<file path="src/rtl/stroke_interpolator.sv">
// Brush stroke interpolator: walks a Bresenham line between pen-down samples,
// advancing the held brush position only in bursts released by the new-frame pulse.
module stroke_interpolator #(
    parameter int H_RES = 640,
    parameter int V_RES = 360
) (
    input  logic       pixel_clk_in,
    input  logic       rst_in,
    input  logic       valid_in,
    output logic       ready_out,
    input  logic [9:0] x_in,
    input  logic [8:0] y_in,
    input  logic [3:0] color_in,
    input  logic [2:0] sw_in,
    input  logic       pen_down_in,
    input  logic       nf_in,
    output logic [9:0] x_out,
    output logic [8:0] y_out,
    output logic [3:0] color_out,
    output logic [2:0] sw_out,
    output logic       draw_en_out,
    output logic       busy_out
);

    typedef enum logic [1:0] {IDLE, SETUP, WAIT, STEP} state_t;

    localparam logic [9:0] X_MAX = 10'(H_RES - 1);
    localparam logic [8:0] Y_MAX = 9'(V_RES - 1);

    function automatic logic signed [11:0] abs_diff(input logic [9:0] a, input logic [9:0] b);
        logic signed [11:0] d;
        d = signed'({2'b00, a}) - signed'({2'b00, b});
        return (d < 12'sd0) ? -d : d;
    endfunction

    state_t            state_q, state_d;
    logic [9:0]        x_q, x_d, tx_q, tx_d;
    logic [8:0]        y_q, y_d, ty_q, ty_d;
    logic [3:0]        color_q, color_d, cnt_q, cnt_d;
    logic [2:0]        sw_q, sw_d;
    logic              draw_en_q, draw_en_d, have_prev_q, have_prev_d;
    logic              sx_q, sx_d, sy_q, sy_d, nf_pend_q, nf_pend_d;
    logic signed [11:0] dx_q, dx_d, dy_q, dy_d, err_q, err_d;

    logic              accept, same_pos, step_x, step_y, at_target;
    logic [9:0]        cx, x_step;
    logic [8:0]        cy, y_step;
    logic signed [11:0] setup_dx, setup_dy, err_step;
    logic signed [12:0] e2, dx_ext, dy_ext;

    always_comb begin
        accept    = valid_in && (state_q == IDLE);
        cx        = (x_in > X_MAX) ? X_MAX : x_in;
        cy        = (y_in > Y_MAX) ? Y_MAX : y_in;
        same_pos  = (cx == x_q) && (cy == y_q);
        setup_dx  = abs_diff(tx_q, x_q);
        setup_dy  = abs_diff({1'b0, ty_q}, {1'b0, y_q});
        // e2 is kept one bit wider than err so doubling cannot wrap
        e2        = {err_q, 1'b0};
        dx_ext    = {dx_q[11], dx_q};
        dy_ext    = {dy_q[11], dy_q};
        step_x    = (e2 >= dy_ext);
        step_y    = (e2 <= dx_ext);
        x_step    = step_x ? (sx_q ? x_q - 10'd1 : x_q + 10'd1) : x_q;
        y_step    = step_y ? (sy_q ? y_q - 9'd1 : y_q + 9'd1) : y_q;
        err_step  = err_q + (step_x ? dy_q : 12'sd0) + (step_y ? dx_q : 12'sd0);
        at_target = (x_step == tx_q) && (y_step == ty_q);
    end

    always_ff @(posedge pixel_clk_in or negedge rst_in) begin
        if (!rst_in) state_q <= IDLE;
        else         state_q <= state_d;
    end

    always_comb begin
        state_d = state_q;
        case (state_q)
            IDLE:    if (accept && pen_down_in && have_prev_q && !same_pos) state_d = SETUP;
            SETUP:   state_d = WAIT;
            WAIT:    if (nf_in || nf_pend_q) state_d = STEP;
            STEP: begin
                if (at_target)          state_d = IDLE;
                else if (cnt_q == 4'd1) state_d = WAIT;
            end
            default: state_d = IDLE;
        endcase
    end

    always_comb begin
        ready_out   = (state_q == IDLE);
        busy_out    = (state_q != IDLE);
        x_out       = x_q;
        y_out       = y_q;
        color_out   = color_q;
        sw_out      = sw_q;
        draw_en_out = draw_en_q;
    end

    always_comb begin
        x_d = x_q;  y_d = y_q;  tx_d = tx_q;  ty_d = ty_q;
        color_d = color_q;  sw_d = sw_q;  cnt_d = cnt_q;
        draw_en_d = draw_en_q;  have_prev_d = have_prev_q;
        sx_d = sx_q;  sy_d = sy_q;  nf_pend_d = nf_pend_q;
        dx_d = dx_q;  dy_d = dy_q;  err_d = err_q;
        case (state_q)
            IDLE: if (accept) begin
                color_d = color_in;
                sw_d    = sw_in;
                if (!pen_down_in) begin
                    x_d = cx;  y_d = cy;  draw_en_d = 1'b0;  have_prev_d = 1'b0;
                end else if (!have_prev_q) begin
                    x_d = cx;  y_d = cy;  draw_en_d = 1'b1;  have_prev_d = 1'b1;
                end else begin
                    draw_en_d = 1'b1;
                    if (!same_pos) begin
                        tx_d = cx;  ty_d = cy;
                    end
                end
            end
            SETUP: begin
                dx_d      = setup_dx;
                dy_d      = -setup_dy;
                err_d     = setup_dx - setup_dy;
                sx_d      = (tx_q < x_q);
                sy_d      = (ty_q < y_q);
                nf_pend_d = nf_in;
            end
            WAIT: if (nf_in || nf_pend_q) begin
                // burst length equals brush diameter so consecutive dabs overlap
                cnt_d     = {sw_q, 1'b1};
                nf_pend_d = 1'b0;
            end
            STEP: begin
                x_d   = x_step;
                y_d   = y_step;
                err_d = err_step;
                cnt_d = cnt_q - 4'd1;
            end
            default: ;
        endcase
    end

    always_ff @(posedge pixel_clk_in or negedge rst_in) begin
        if (!rst_in) begin
            x_q <= '0;  y_q <= '0;  tx_q <= '0;  ty_q <= '0;
            color_q <= '0;  sw_q <= '0;  cnt_q <= '0;
            draw_en_q <= 1'b0;  have_prev_q <= 1'b0;
            sx_q <= 1'b0;  sy_q <= 1'b0;  nf_pend_q <= 1'b0;
            dx_q <= '0;  dy_q <= '0;  err_q <= '0;
        end else begin
            x_q <= x_d;  y_q <= y_d;  tx_q <= tx_d;  ty_q <= ty_d;
            color_q <= color_d;  sw_q <= sw_d;  cnt_q <= cnt_d;
            draw_en_q <= draw_en_d;  have_prev_q <= have_prev_d;
            sx_q <= sx_d;  sy_q <= sy_d;  nf_pend_q <= nf_pend_d;
            dx_q <= dx_d;  dy_q <= dy_d;  err_q <= err_d;
        end
    end

endmodule

</file>
<file path="config.mk">
export PLATFORM = ihp-sg13g2
export DESIGN_NAME = stroke_interpolator
export DESIGN_NICKNAME = d
export VERILOG_FILES = /design/src/rtl/stroke_interpolator.sv
export SDC_FILE = /design/constraint.sdc
export NUM_CORES = 1
export LEC_CHECK = 0
export ABC_CLOCK_PERIOD_IN_PS = 3360
export BUFFER_PORTS_ARGS = -buffer_cell sg13g2_buf_2
export CAP_MARGIN = 10
export CORE_ASPECT_RATIO = 0.7
export CORE_MARGIN = 20
export CORE_UTILIZATION = 38
export CTS_BUF_LIST = sg13g2_buf_8
export CTS_CLUSTER_SIZE = 7
export DETAILED_ROUTE_END_ITERATION = 6
export PLACE_DENSITY_LB_ADDON = 0.08
export SLEW_MARGIN = 5
export SYNTH_ARGS = -nofsm -noshare
export SYNTH_HDL_FRONTEND = slang
export SYNTH_SLANG_ARGS = --single-unit
</file>
<file path="constraint.sdc">
create_clock -name pixel_clk_in -period 3.36 [get_ports pixel_clk_in]
set_input_delay 0.168 -clock pixel_clk_in [delete_from_list [all_inputs] [get_ports pixel_clk_in]]
set_output_delay 0.168 -clock pixel_clk_in [all_outputs]
set_load 0.1 [all_outputs]
</file>
* After elaboration in Yosys (flattened, before gate mapping)
Index checks and enable logic that the tools add are counted.
Widths: inputs -> output; s select.
** Operators by class
- Add/sub/neg operators :: 13
- $lt $le $gt $ge :: 8
- Eq/ne operators :: 13
- Mux-type cells :: 29
- Bitwise operators :: 1
- Reduce and logical (&&, ||, !) cells :: 20
** Operator list (number)
- $mux 10 :: 6
- $mux 9 :: 6
- $mux 12 :: 4
- $add 12x12->12 :: 2
- $pmux 12 s2 :: 1
- $eq 10x10->1 :: 2
- $pmux 10 s2 :: 1
- $eq 9x9->1 :: 2
- $pmux 9 s2 :: 1
- $ge 13x12->1 :: 1
- $le 13x12->1 :: 1
- $neg 10->12 :: 1
- $neg 11->12 :: 1
- $neg 12->12 :: 1
- $sub 12x12->12 :: 1
- $lt 11x1->1 const B :: 1
- $sub 10x10->11 :: 1
- $add 10x1->10 const B :: 1
- $gt 10x10->1 const B :: 1
- $lt 10x1->1 const B :: 1
- $lt 10x10->1 :: 1
- $reduce_bool 2->1 :: 5
- $sub 10x1->10 const B :: 1
- $sub 9x9->10 :: 1
- 25 further kinds :: 40
** Word-level totals
- Register bits :: 91
- Input bits :: 31
- Output and inout bits :: 29
- Logic and storage cells :: 99

* Longest topological paths before layout
Gate-level depths: netlist of run 1.
- Depth in word-level cells :: 8
- Depth in mapped cells :: 20
- Depth with buffers taken out :: 15

* Worst setup path after synthesis of run 1
No wires, ideal clock.
- Kind :: reg2reg
- From :: register y_q[1] (netlist: y_out[1])
- To :: register err_q[11]
- Library setup time :: 123 ps
- Arrival :: 2656 ps
- Required time :: 3237 ps
- Path slack :: 581 ps
- Stages on the path, launching flop included :: 20
- Path buffers :: 4
- Period minus slack after synthesis :: 2779 ps
- Cells stage by stage :: dfrbpq_1 -> buf_8 -> nor2b_1 -> a221oi_1 -> buf_4 -> o21ai_1 -> buf_4 -> and2_2 -> a22oi_1 -> buf_4 -> or3_1 -> and4_1 -> or4_1 -> and4_1 -> nor3_2 -> a21oi_2 -> nor4_2 -> nor4_2 -> a221oi_1 -> nand2b_1
** Between the ends
- Cells in the longest elaborated chain, start to end :: 5
- Elaborated cells between the ends (all ways) :: 6
- Those cells by class :: 3 x add/sub; 1 x order compare; 2 x mux
** Ends and longest elaborated chain
- from (decl) :: line 38 : logic [8:0] y_q, y_d, ty_q, ty_d;
- from (signal assigned) :: line 145 : x_q <= '0; y_q <= '0; tx_q <= '0; ty_q <= '0;
- from (signal assigned) :: line 151 : x_q <= x_d; y_q <= y_d; tx_q <= tx_d; ty_q <= ty_d;
- $sub 9x9->10 (*) :: line 32 : d = signed'({2'b00, a}) - signed'({2'b00, b});
- $neg 10->12 or $lt 10x1->1 (tied branches) :: line 33 : return (d < 12'sd0) ? -d : d;
- $mux 12 (*) :: line 33
- $sub 12x12->12 (*) :: line 123 : err_d = setup_dx - setup_dy;
- $pmux 12 s2 (*) :: line 105 : case (state_q)
- to (signal assigned) :: line 149 : dx_q <= '0; dy_q <= '0; err_q <= '0;
- to (signal assigned) :: line 155 : dx_q <= dx_d; dy_q <= dy_d; err_q <= err_d;
- to (decl) :: line 43 : logic signed [11:0] dx_q, dx_d, dy_q, dy_d, err_q, err_d;
Mark *: on every way between the ends. The rest lies on a longest branch, timed or not.
A chain may end at the register's enable or synchronous reset.

* Worst setup path in the final report of run 1
- From :: register y_q[0] (netlist: y_out[0])
- To :: register err_q[8]
Same word-level chain as after synthesis.

==> flow_summary_export.csv, run 1 <==
group,metric,value,unit
run_status,status,"finished with violations",
run_status,violations,"fanout limit",
placement,portBuffers,59,
critical_path,cp_max_fo,7,
synthesis,synth_seq_cells,87,
synthesis,ys_seq_area_share,25.1,%
sta,slew_headroom,75.7,%
detailed_routing,ant_nets,0,
clocking,clk_path_buf_depth,2,
sta,drv_slew,0,
floorplan,dieHeight,217,um
min_path,hp-class,"in2reg",
finish,final_cell_mix,"o21ai_1, nand2_1, nor2_1, buf_1, a21oi_1",
synthesis,syn-cell-area,17000,um^2
finish,nets,1498,
finish,final_common_cell,"o21ai_1",
critical_path,path_common_cell,"o21ai_1",
clocking,tritoncts,"done",
synthesis,syn_avg_cell_area,12.2,um^2
sta,rsz0062_at_grt,"false",
synthesis,synthDistinctLibCells,38,
detailed_routing,routedWlPerCell,30.4,um
finish,fin_util,40.6,%
detailed_routing,top_layer,"Metal4",
detailed_routing,drtIter0Drc,539,
floorplan,start_util,38.7,%
critical_path,cp_top_family,"compound AO/OA/AOI/OAI gates",
clocking,clk_latency,0.25,ns
detailed_routing,drt_first_pass_iters,5,
detailed_routing,wl,44800,um
floorplan,core_area,43800,um^2
placement,dp_hpwl,37000,um
synthesis,postSynthCellCount,1391,
sta,finalSetupTns,0,ns
critical_path,crit_slowest_cell,"nor4_2",
clocking,root_buffer,"buf_8",
sta,period_share,94.1,%
floorplan,rows,46,
critical_path,crit_required,3.48,ns
floorplan,die_area,63400,um^2
global_route,grt_pass1_vias,10100,
clocking,clkTransAtPathRegs,0.03,ns
sta,fin_crit,3.16,ns
sta,final.setup_skew,0.00573,ns
global_route,grt_pass1_wl,68000,um
synthesis,yosysWarningCount,1,
detailed_routing,wl_metal4,885,um
floorplan,tap_cells,0,
floorplan,dieWidth,292,um
global_route,grt_max_degree,17,
detailed_routing,wl_metal3,24700,um
detailed_routing,wl_metal2,19200,um
finish,antenna_cells,0,
sta,hold_viol,0,
placement,dp_cells,1445,
job,drv_cap,0,
global_route,antenna_found_initial,0,
synthesis,synth_nets,1422,
global_route,overflow,0,
finish,fin_cells,1474,
critical_path,max_stage_delay,0.31,ns
sta,worst_pin_slew,0.609,ns
sta,drv_fanout,1,
detailed_routing,via_count,9717,
placement,place.gp.congestion,0.514,
clocking,cts-htree-levels,4,
global_route,track_usage,9.26,%
placement,place_ws,0.309,ns
sta,timing.fmax,0.316,GHz
detailed_routing,post-route-drc-count,0,
critical_path,worst-setup-path-type,"reg2reg",
critical_path,path_buf_inv,1,
finish,syn_to_final_growth,4.92,%
critical_path,critPathCaptureType,"flip-flop",
detailed_routing,drt-vias-per-instance,6.59,
sta,layout_setup_ws,0.197,ns
sta,setup_viol,0,
floorplan,ioPinCount,60,
critical_path,setup.worst_path.start_class,"flip-flop",
clocking,cts_buffers,17,
critical_path,path_cells,"nor2b_2, a221oi_1, o21ai_1, a21oi_2, o21ai_1, buf_1, o21ai_1, a21oi_1, o21ai_1, a221oi_1, nor3_2, a21oi_2, nor3_1, nor4_2, or3_1, nand3_1",
clocking,cts_sinks,87,
finish,drive_above_1_share,6.92,%
critical_path,cp.arrival,3.28,ns
cells in the mapped netlist (all sizes together):
| cell | n | area, um^2 |
|---|---|---|
| a21o | 26 | 330 |
| a21oi | 99 | 914 |
| a221oi | 22 | 319 |
| a22oi | 37 | 401 |
| and2 | 25 | 230 |
| and3 | 7 | 88.9 |
| and4 | 13 | 189 |
| buf | 120 | 1040 |
| dfrbpq | 87 | 4260 |
| inv | 67 | 367 |
| mux2 | 33 | 599 |
| nand2 | 137 | 1000 |
| nand2b | 51 | 468 |
| nand3 | 54 | 490 |
| nand3b | 5 | 63.5 |
| nand4 | 28 | 305 |
| nor2 | 122 | 889 |
| nor2b | 41 | 383 |
| nor3 | 50 | 461 |
| nor4 | 28 | 359 |
| o21ai | 180 | 1630 |
| or2 | 23 | 209 |
| or3 | 15 | 191 |
| or4 | 2 | 29.0 |
| xnor2 | 86 | 1250 |
| xor2 | 33 | 479 |
sequential cells by signal (all words and copies together), names as in the netlist:
register	count
sw_out	3
sx_q	1
nf_pend_q	1
dy_q	10
x_out	10
have_prev_q	1
ty_q	9
dx_q	10
sy_q	1
cnt_q	4
tx_q	10
err_q	12
state_q	2
color_out	4
y_out	9
stage by stage:
stage	cell area, um^2	hold slack, ns
5_1_grt	17800	0.0724
3_3_place_gp	17300	0.299
2_1_floorplan	17000	0.265
4_1_cts	17800	0.0712
6_report	17800	0.114
3_5_place_dp	17300	0.304
metal layers:
| layer | GRT usage (%) | vias to the layer above |
|---|---|---|
| Metal5 | 0 | - |
| Metal4 | 0 | 0 |
| Metal3 | 18.7 | 191 |
| Metal2 | 18.1 | 4503 |
| Metal1 | - | 5023 |
cell families (layout without fill, tap and decap cells):
logic type | Yosys count | after routing | share of synthesized area, %
simple gates | 601 | 601 | 31.6
mux | 33 | 33 | 3.53
xor+xnor | 119 | 119 | 10.2
flops | 87 | 87 | 25.1
compound gates | 364 | 364 | 21.2
buf+inv | 187 | 270 | 8.30
final cells by class:
type	instances	area, um^2
inverters	67	367
clock buffers	17	401
flip-flops and latches	87	4260
repair buffers	177	1420
fillers	2894	26000
multi-input cells	1117	11300
clock inverters	9	49.0
worst paths after layout:
check	startpoint	to	slack [ns]	depth (start not counted)
max in group asynchronous	rst_in	x_out[7]	2.43	4
hold reg to reg	cnt_q[3]	cnt_q[3]	0.31	2
setup reg to reg	y_out[0]	err_q[8]	0.20	16
hold / removal	sw_in[1]	sw_out[1]	0.11	2
min in group asynchronous	rst_in	err_q[2]	0.14	1
setup / recovery	y_out[0]	err_q[8]	0.20	16
repair_timing:
action	CTS	global route
gates resized for setup	0	1
hold buffers	0	0
setup buffers	0	3
endpoints found under the setup margin	0	3
Power of run 1 is not shown: default switching activity piles up to over one toggle a cycle in this logic, so the estimate is an artifact.
==> inputs of run 2 (changes only) <==
--- a/config.mk
+++ b/config.mk
@@ -5,7 +5,7 @@
 export SDC_FILE = /design/constraint.sdc
 export NUM_CORES = 1
 export LEC_CHECK = 0
-export ABC_CLOCK_PERIOD_IN_PS = 3360
+export ABC_CLOCK_PERIOD_IN_PS = 2600
 export BUFFER_PORTS_ARGS = -buffer_cell sg13g2_buf_2
 export CAP_MARGIN = 10
 export CORE_ASPECT_RATIO = 0.7
@@ -14,6 +14,8 @@
 export CTS_BUF_LIST = sg13g2_buf_8
 export CTS_CLUSTER_SIZE = 7
 export DETAILED_ROUTE_END_ITERATION = 6
+export GPL_TIMING_DRIVEN = 0
+export HOLD_SLACK_MARGIN = 0.02
 export PLACE_DENSITY_LB_ADDON = 0.08
 export SLEW_MARGIN = 5
 export SYNTH_ARGS = -nofsm -noshare
==> constraint.sdc (replaced) <==
create_clock -name pixel_clk_in -period 2.6 [get_ports pixel_clk_in]
set_input_delay 0.13 -clock pixel_clk_in [delete_from_list [all_inputs] [get_ports pixel_clk_in]]
set_output_delay 0.13 -clock pixel_clk_in [all_outputs]
set_load 0.1 [all_outputs]
==> flow_summary_export.csv, run 2 (synthesized netlist as in run 1, its figures left out) <==
group,metric,value,unit
sta,hold_viol,0,
sta,period_share,111,%
finish,final_cell_mix,"buf_1, o21ai_1, nand2_1, buf_2, nor2_1",
placement,place_ws,-0.997,ns
clocking,clk_latency,0.25,ns
global_route,overflow,0,
finish,drive_above_1_share,16.5,%
critical_path,cp.arrival,3.02,ns
placement,dp_hpwl,41300,um
sta,final.setup_skew,0.00966,ns
clocking,cts_sinks,87,
global_route,grt_pass1_wl,78600,um
placement,placed_area,18100,um^2
detailed_routing,top_layer,"Metal5",
clocking,cts-htree-levels,4,
sta,worst_pin_slew,0.486,ns
detailed_routing,wl,53000,um
run_status,status,"finished with violations",
clocking,cts-hold-fix-buffers,0,
floorplan,dieHeight,217,um
critical_path,cp_max_fo,8,
clocking,clkTransAtPathRegs,0.04,ns
finish,largest_register_ffs,12,
clocking,clk_path_buf_depth,2,
floorplan,ioPinCount,60,
critical_path,crit_required,2.72,ns
sta,setup_viol,9,
placement,place.gp.congestion,0.511,
floorplan,tap_cells,0,
run_status,violations,"fanout limit, setup timing",
sta,slew_headroom,80.6,%
finish,final_cell_area,20900,um^2
critical_path,worst-setup-path-type,"reg2reg",
sta,fin_hold_ws,0.0792,ns
detailed_routing,drtIter0Drc,592,
floorplan,rows,46,
finish,nets,1759,
global_route,grt_pass1_vias,11000,
floorplan,die_area,63400,um^2
clocking,cts_buffers,17,
global_route,track_usage,10.8,%
placement,portBuffers,57,
sta,fin_crit,2.90,ns
sta,drv_slew,0,
floorplan,dieWidth,292,um
clocking,root_buffer,"buf_8",
detailed_routing,wl_metal2,23000,um
detailed_routing,via_count,11000,
sta,layout_setup_ws,-0.298,ns
critical_path,setup.worst_path.start_class,"flip-flop",
sta,timing.fmax,0.345,GHz
sta,rsz0062_at_grt,"true",
global_route,grt_max_degree,17,
job,drv_cap,0,
finish,final_common_cell,"buf_1",
finish,fillCellCount,2812,
finish,syn_to_final_growth,23.5,%
sta,drv_fanout,1,
detailed_routing,wl_metal4,1610,um
clocking,tritoncts,"done",
critical_path,critPathCaptureType,"flip-flop",
floorplan,start_util,38.7,%
finish,regMostFlops,"err_q",
min_path,hp-class,"in2reg",
detailed_routing,wl_metal3,28300,um
floorplan,core_area,43800,um^2
finish,antenna_cells,0,
detailed_routing,drt-vias-per-instance,6.31,
detailed_routing,drt_first_pass_iters,5,
detailed_routing,post-route-drc-count,0,
detailed_routing,ant_nets,0,
detailed_routing,routedWlPerCell,30.4,um
global_route,antenna_found_initial,0,
[run 2: cell count changes in the layout (fill, tap and decap cells not counted), moves of 8 or more]
cell,before,now
a21oi_1,96,86
a21oi_2,3,13
buf_1,112,263
buf_2,63,115
buf_4,1,26
buf_8,18,47
dfrbpq_1,86,66
dfrbpq_2,1,21
nor2_1,121,113
nor2_2,1,9
nor4_1,23,15
nor4_2,5,13
[run 2: layout make-up]
type | count | area [um^2] | share of cell area [%]
timing repair buffer | 330 | 3130 | 14.9
buffer | 108 | 1090 | 5.20
multi-input combinational | 1117 | 11600 | 55.2
inverter | 67 | 383 | 1.83
sequential | 87 | 4300 | 20.5
clock buffer | 17 | 401 | 1.91
clock inverter | 15 | 81.6 | 0.390
[run 2: layer usage]
metal / global-route usage [%] / vias up
Metal2: 22.0 / 5082
Metal5: 0 / -
Metal4: 0.0808 / 12
Metal1: - / 5549
Metal3: 21.2 / 337
[run 2: worst max-delay path: stages (launching register included)]
cell and delay, ns:
dfrbpq_1 0.22, buf_8 0.11, inv_1 0.05, a22oi_1 0.18
buf_1 0.12, buf_1 0.09, nor2_1 0.04, nor2b_1 0.13
o21ai_1 0.13, buf_2 0.12, buf_8 0.08, buf_16 0.07
buf_16 0.07, o21ai_1 0.09, o21ai_1 0.09, xor2_1 0.13
a21o_1 0.16, o21ai_1 0.19, a21oi_2 0.14, o21ai_1 0.21
a21o_1 0.16, nand4_1 0.09, o21ai_1 0.09
[run 2: per-stage QoR]
stage,cells,setup TNS [ns],util (%)
after floorplan,1391,0,-
after global placement,1448,-4.71,39.9
after detailed placement,1534,-13.56,41.3
after CTS,1723,-1.80,47.0
after global routing,1741,-3.92,47.8
final,1741,-1.67,47.8
[run 2: path summary, 6_finish.rpt]
check,start,to,slack [ns],cells after the start
max in group asynchronous,rst_in,y_out[4],1.51,5
max reg2reg,dx_q[9],err_q[9],-0.30,22
min reg2reg,cnt_q[3],cnt_q[3],0.31,2
min,color_in[2],color_out[2],0.08,2
max,dx_q[9],err_q[9],-0.30,22
min in group asynchronous,rst_in,x_out[1],0.32,2
[run 2: repair_timing]
action / 4_1_cts / 5_1_grt
setup endpoints to repair: 33 / 24
setup buffers: 169 / 49
gates resized for setup: 146 / 43
pin swaps: 83 / 72
Power of run 2 is left out for the same reason.
==> inputs of run 3 (changes only) <==
--- a/config.mk
+++ b/config.mk
@@ -5,13 +5,13 @@
 export SDC_FILE = /design/constraint.sdc
 export NUM_CORES = 1
 export LEC_CHECK = 0
-export ABC_CLOCK_PERIOD_IN_PS = 2600
+export ABC_CLOCK_PERIOD_IN_PS = 3400
 export BUFFER_PORTS_ARGS = -buffer_cell sg13g2_buf_2
 export CAP_MARGIN = 10
 export CORE_ASPECT_RATIO = 0.7
 export CORE_MARGIN = 20
-export CORE_UTILIZATION = 38
-export CTS_BUF_LIST = sg13g2_buf_8
+export CORE_UTILIZATION = 40
+export CTS_BUF_LIST = sg13g2_buf_4 sg13g2_buf_8 sg13g2_buf_16
 export CTS_CLUSTER_SIZE = 7
 export DETAILED_ROUTE_END_ITERATION = 6
 export GPL_TIMING_DRIVEN = 0
==> constraint.sdc (replaced) <==
create_clock -name pixel_clk_in -period 3.4 [get_ports pixel_clk_in]
set_input_delay 0.17 -clock pixel_clk_in [delete_from_list [all_inputs] [get_ports pixel_clk_in]]
set_output_delay 0.17 -clock pixel_clk_in [all_outputs]
set_load 0.1 [all_outputs]
==> flow_summary_export.csv, run 3 (synthesized netlist as in run 1, its figures left out) <==
group,metric,value,unit
placement,placed_area,18100,um^2
finish,drive_above_1_share,11.0,%
min_path,hp-class,"in2reg",
global_route,grt_max_degree,17,
sta,drv_fanout,1,
finish,final_common_cell,"o21ai_1",
detailed_routing,drt-vias-per-instance,6.54,
finish,final_cell_mix,"o21ai_1, buf_1, nand2_1, nor2_1, buf_2",
detailed_routing,routedWlPerCell,31.0,um
placement,portBuffers,57,
finish,antenna_cells,0,
sta,timing.fmax,0.305,GHz
detailed_routing,drt_first_pass_iters,5,
clocking,cts_sinks,87,
finish,fillCellCount,2545,
floorplan,ioPinCount,60,
run_status,violations,"fanout limit",
detailed_routing,post-route-drc-count,0,
detailed_routing,via_count,10400,
clocking,root_buffer,"buf_8",
run_status,status,"finished with violations",
floorplan,dieHeight,212,um
clocking,clk_path_buf_depth,2,
job,drv_cap,0,
sta,setup_viol,0,
floorplan,die_area,60700,um^2
clocking,cts-htree-levels,4,
critical_path,cp_max_fo,8,
global_route,overflow,0,
finish,syn_to_final_growth,13.7,%
critical_path,setup.worst_path.start_class,"flip-flop",
detailed_routing,ant_nets,0,
sta,fin_crit,3.28,ns
global_route,track_usage,10.6,%
floorplan,core_area,40900,um^2
finish,regMostFlops,"err_q",
floorplan,dieWidth,286,um
clocking,tritoncts,"done",
finish,nets,1613,
detailed_routing,drtIter0Drc,641,
critical_path,crit_required,3.59,ns
global_route,grt_pass1_vias,10500,
floorplan,tap_cells,0,
sta,period_share,96.4,%
finish,fin_cells,1589,
floorplan,rows,44,
detailed_routing,wl,49300,um
placement,dp_hpwl,40200,um
sta,hold_viol,0,
clocking,clkTransAtPathRegs,0.03,ns
critical_path,worst-setup-path-type,"reg2reg",
finish,final_cell_area,19300,um^2
placement,dp_cells,1533,
finish,multiInputGateArea,11400,um^2
critical_path,critPathCaptureType,"flip-flop",
floorplan,start_util,41.5,%
finish,largest_register_ffs,12,
clocking,clk_latency,0.32,ns
global_route,grt_pass1_wl,73500,um
placement,place.gp.congestion,0.510,
finish,seqCellArea,4260,um^2
clocking,cts_buffers,17,
sta,finalSetupTns,0,ns
sta,worst_pin_slew,0.491,ns
sta,slew_headroom,80.4,%
sta,drv_slew,0,
critical_path,cp.arrival,3.47,ns
sta,final.setup_skew,0.0110,ns
global_route,antenna_found_initial,0,
## run 3: final timing paths
| path | start | endpoint | slack (ns) | cells past startpoint |
|---|---|---|---|---|
| min in group asynchronous | rst_in | err_q[8] | 0.26 | 2 |
| max in group asynchronous | rst_in | dy_q[4] | 2.54 | 4 |
| setup / recovery | err_q[1] | state_q[0] | 0.12 | 19 |
| hold reg to reg | cnt_q[3] | cnt_q[3] | 0.30 | 2 |
| setup reg to reg | err_q[1] | state_q[0] | 0.12 | 19 |
| hold / removal | color_in[2] | color_out[2] | 0.06 | 2 |
## run 3: layer usage
metal,track usage (%),vias up,wire (um)
Metal5,0.222,-,452
Metal4,0.164,23,1510
Metal3,21.0,265,26500
Metal2,21.0,4868,20800
Metal1,-,5244,-
## run 3: cell type report
| cell class | instances | area share [%] |
|---|---|---|
| Buffer | 120 | 5.40 |
| Timing Repair Buffer | 172 | 7.52 |
| Inverter | 67 | 1.91 |
| Clock buffer | 17 | 3.89 |
| Clock inverter | 9 | 0.254 |
| Sequential cell | 87 | 22.1 |
| Multi-Input combinational cell | 1117 | 58.9 |
## run 3: worst max-delay path, cell delays in order (launching register included)
cell and delay, ns:
dfrbpq_1 0.18, buf_2 0.09, buf_2 0.13, nand2b_1 0.10, nand4_1 0.15, a221oi_1 0.24, nor2_1 0.09, buf_2 0.11
buf_2 0.14, nor3_2 0.19, buf_2 0.18, buf_2 0.16, o21ai_1 0.08, xnor2_1 0.12, xor2_1 0.20, nand4_1 0.24
nor4_2 0.16, nand4_1 0.24, o21ai_1 0.25, o21ai_1 0.10
## run 3: timing repair
action | in CTS | in global routing
hold buffers | 6 | 1
setup buffers | 1 | 22
setup endpoints to repair | 7 | 7
hold endpoints to repair | 6 | 1
pin swaps | 1 | 21
resized for setup | 4 | 25
## run 3: stage by stage
stage | hold WS [ns] | utilization, % | worst slack (ns)
detailed placement | 0.302 | 44.2 | -0.235
global placement | 0.296 | 42.7 | 0.252
CTS | 0.0266 | 46.5 | 0.0159
floorplan | 0.267 | - | 0.621
finish | 0.0597 | 47.2 | 0.122
global route | 0.0293 | 47.2 | -0.0160
Power of run 3 is left out for the same reason.
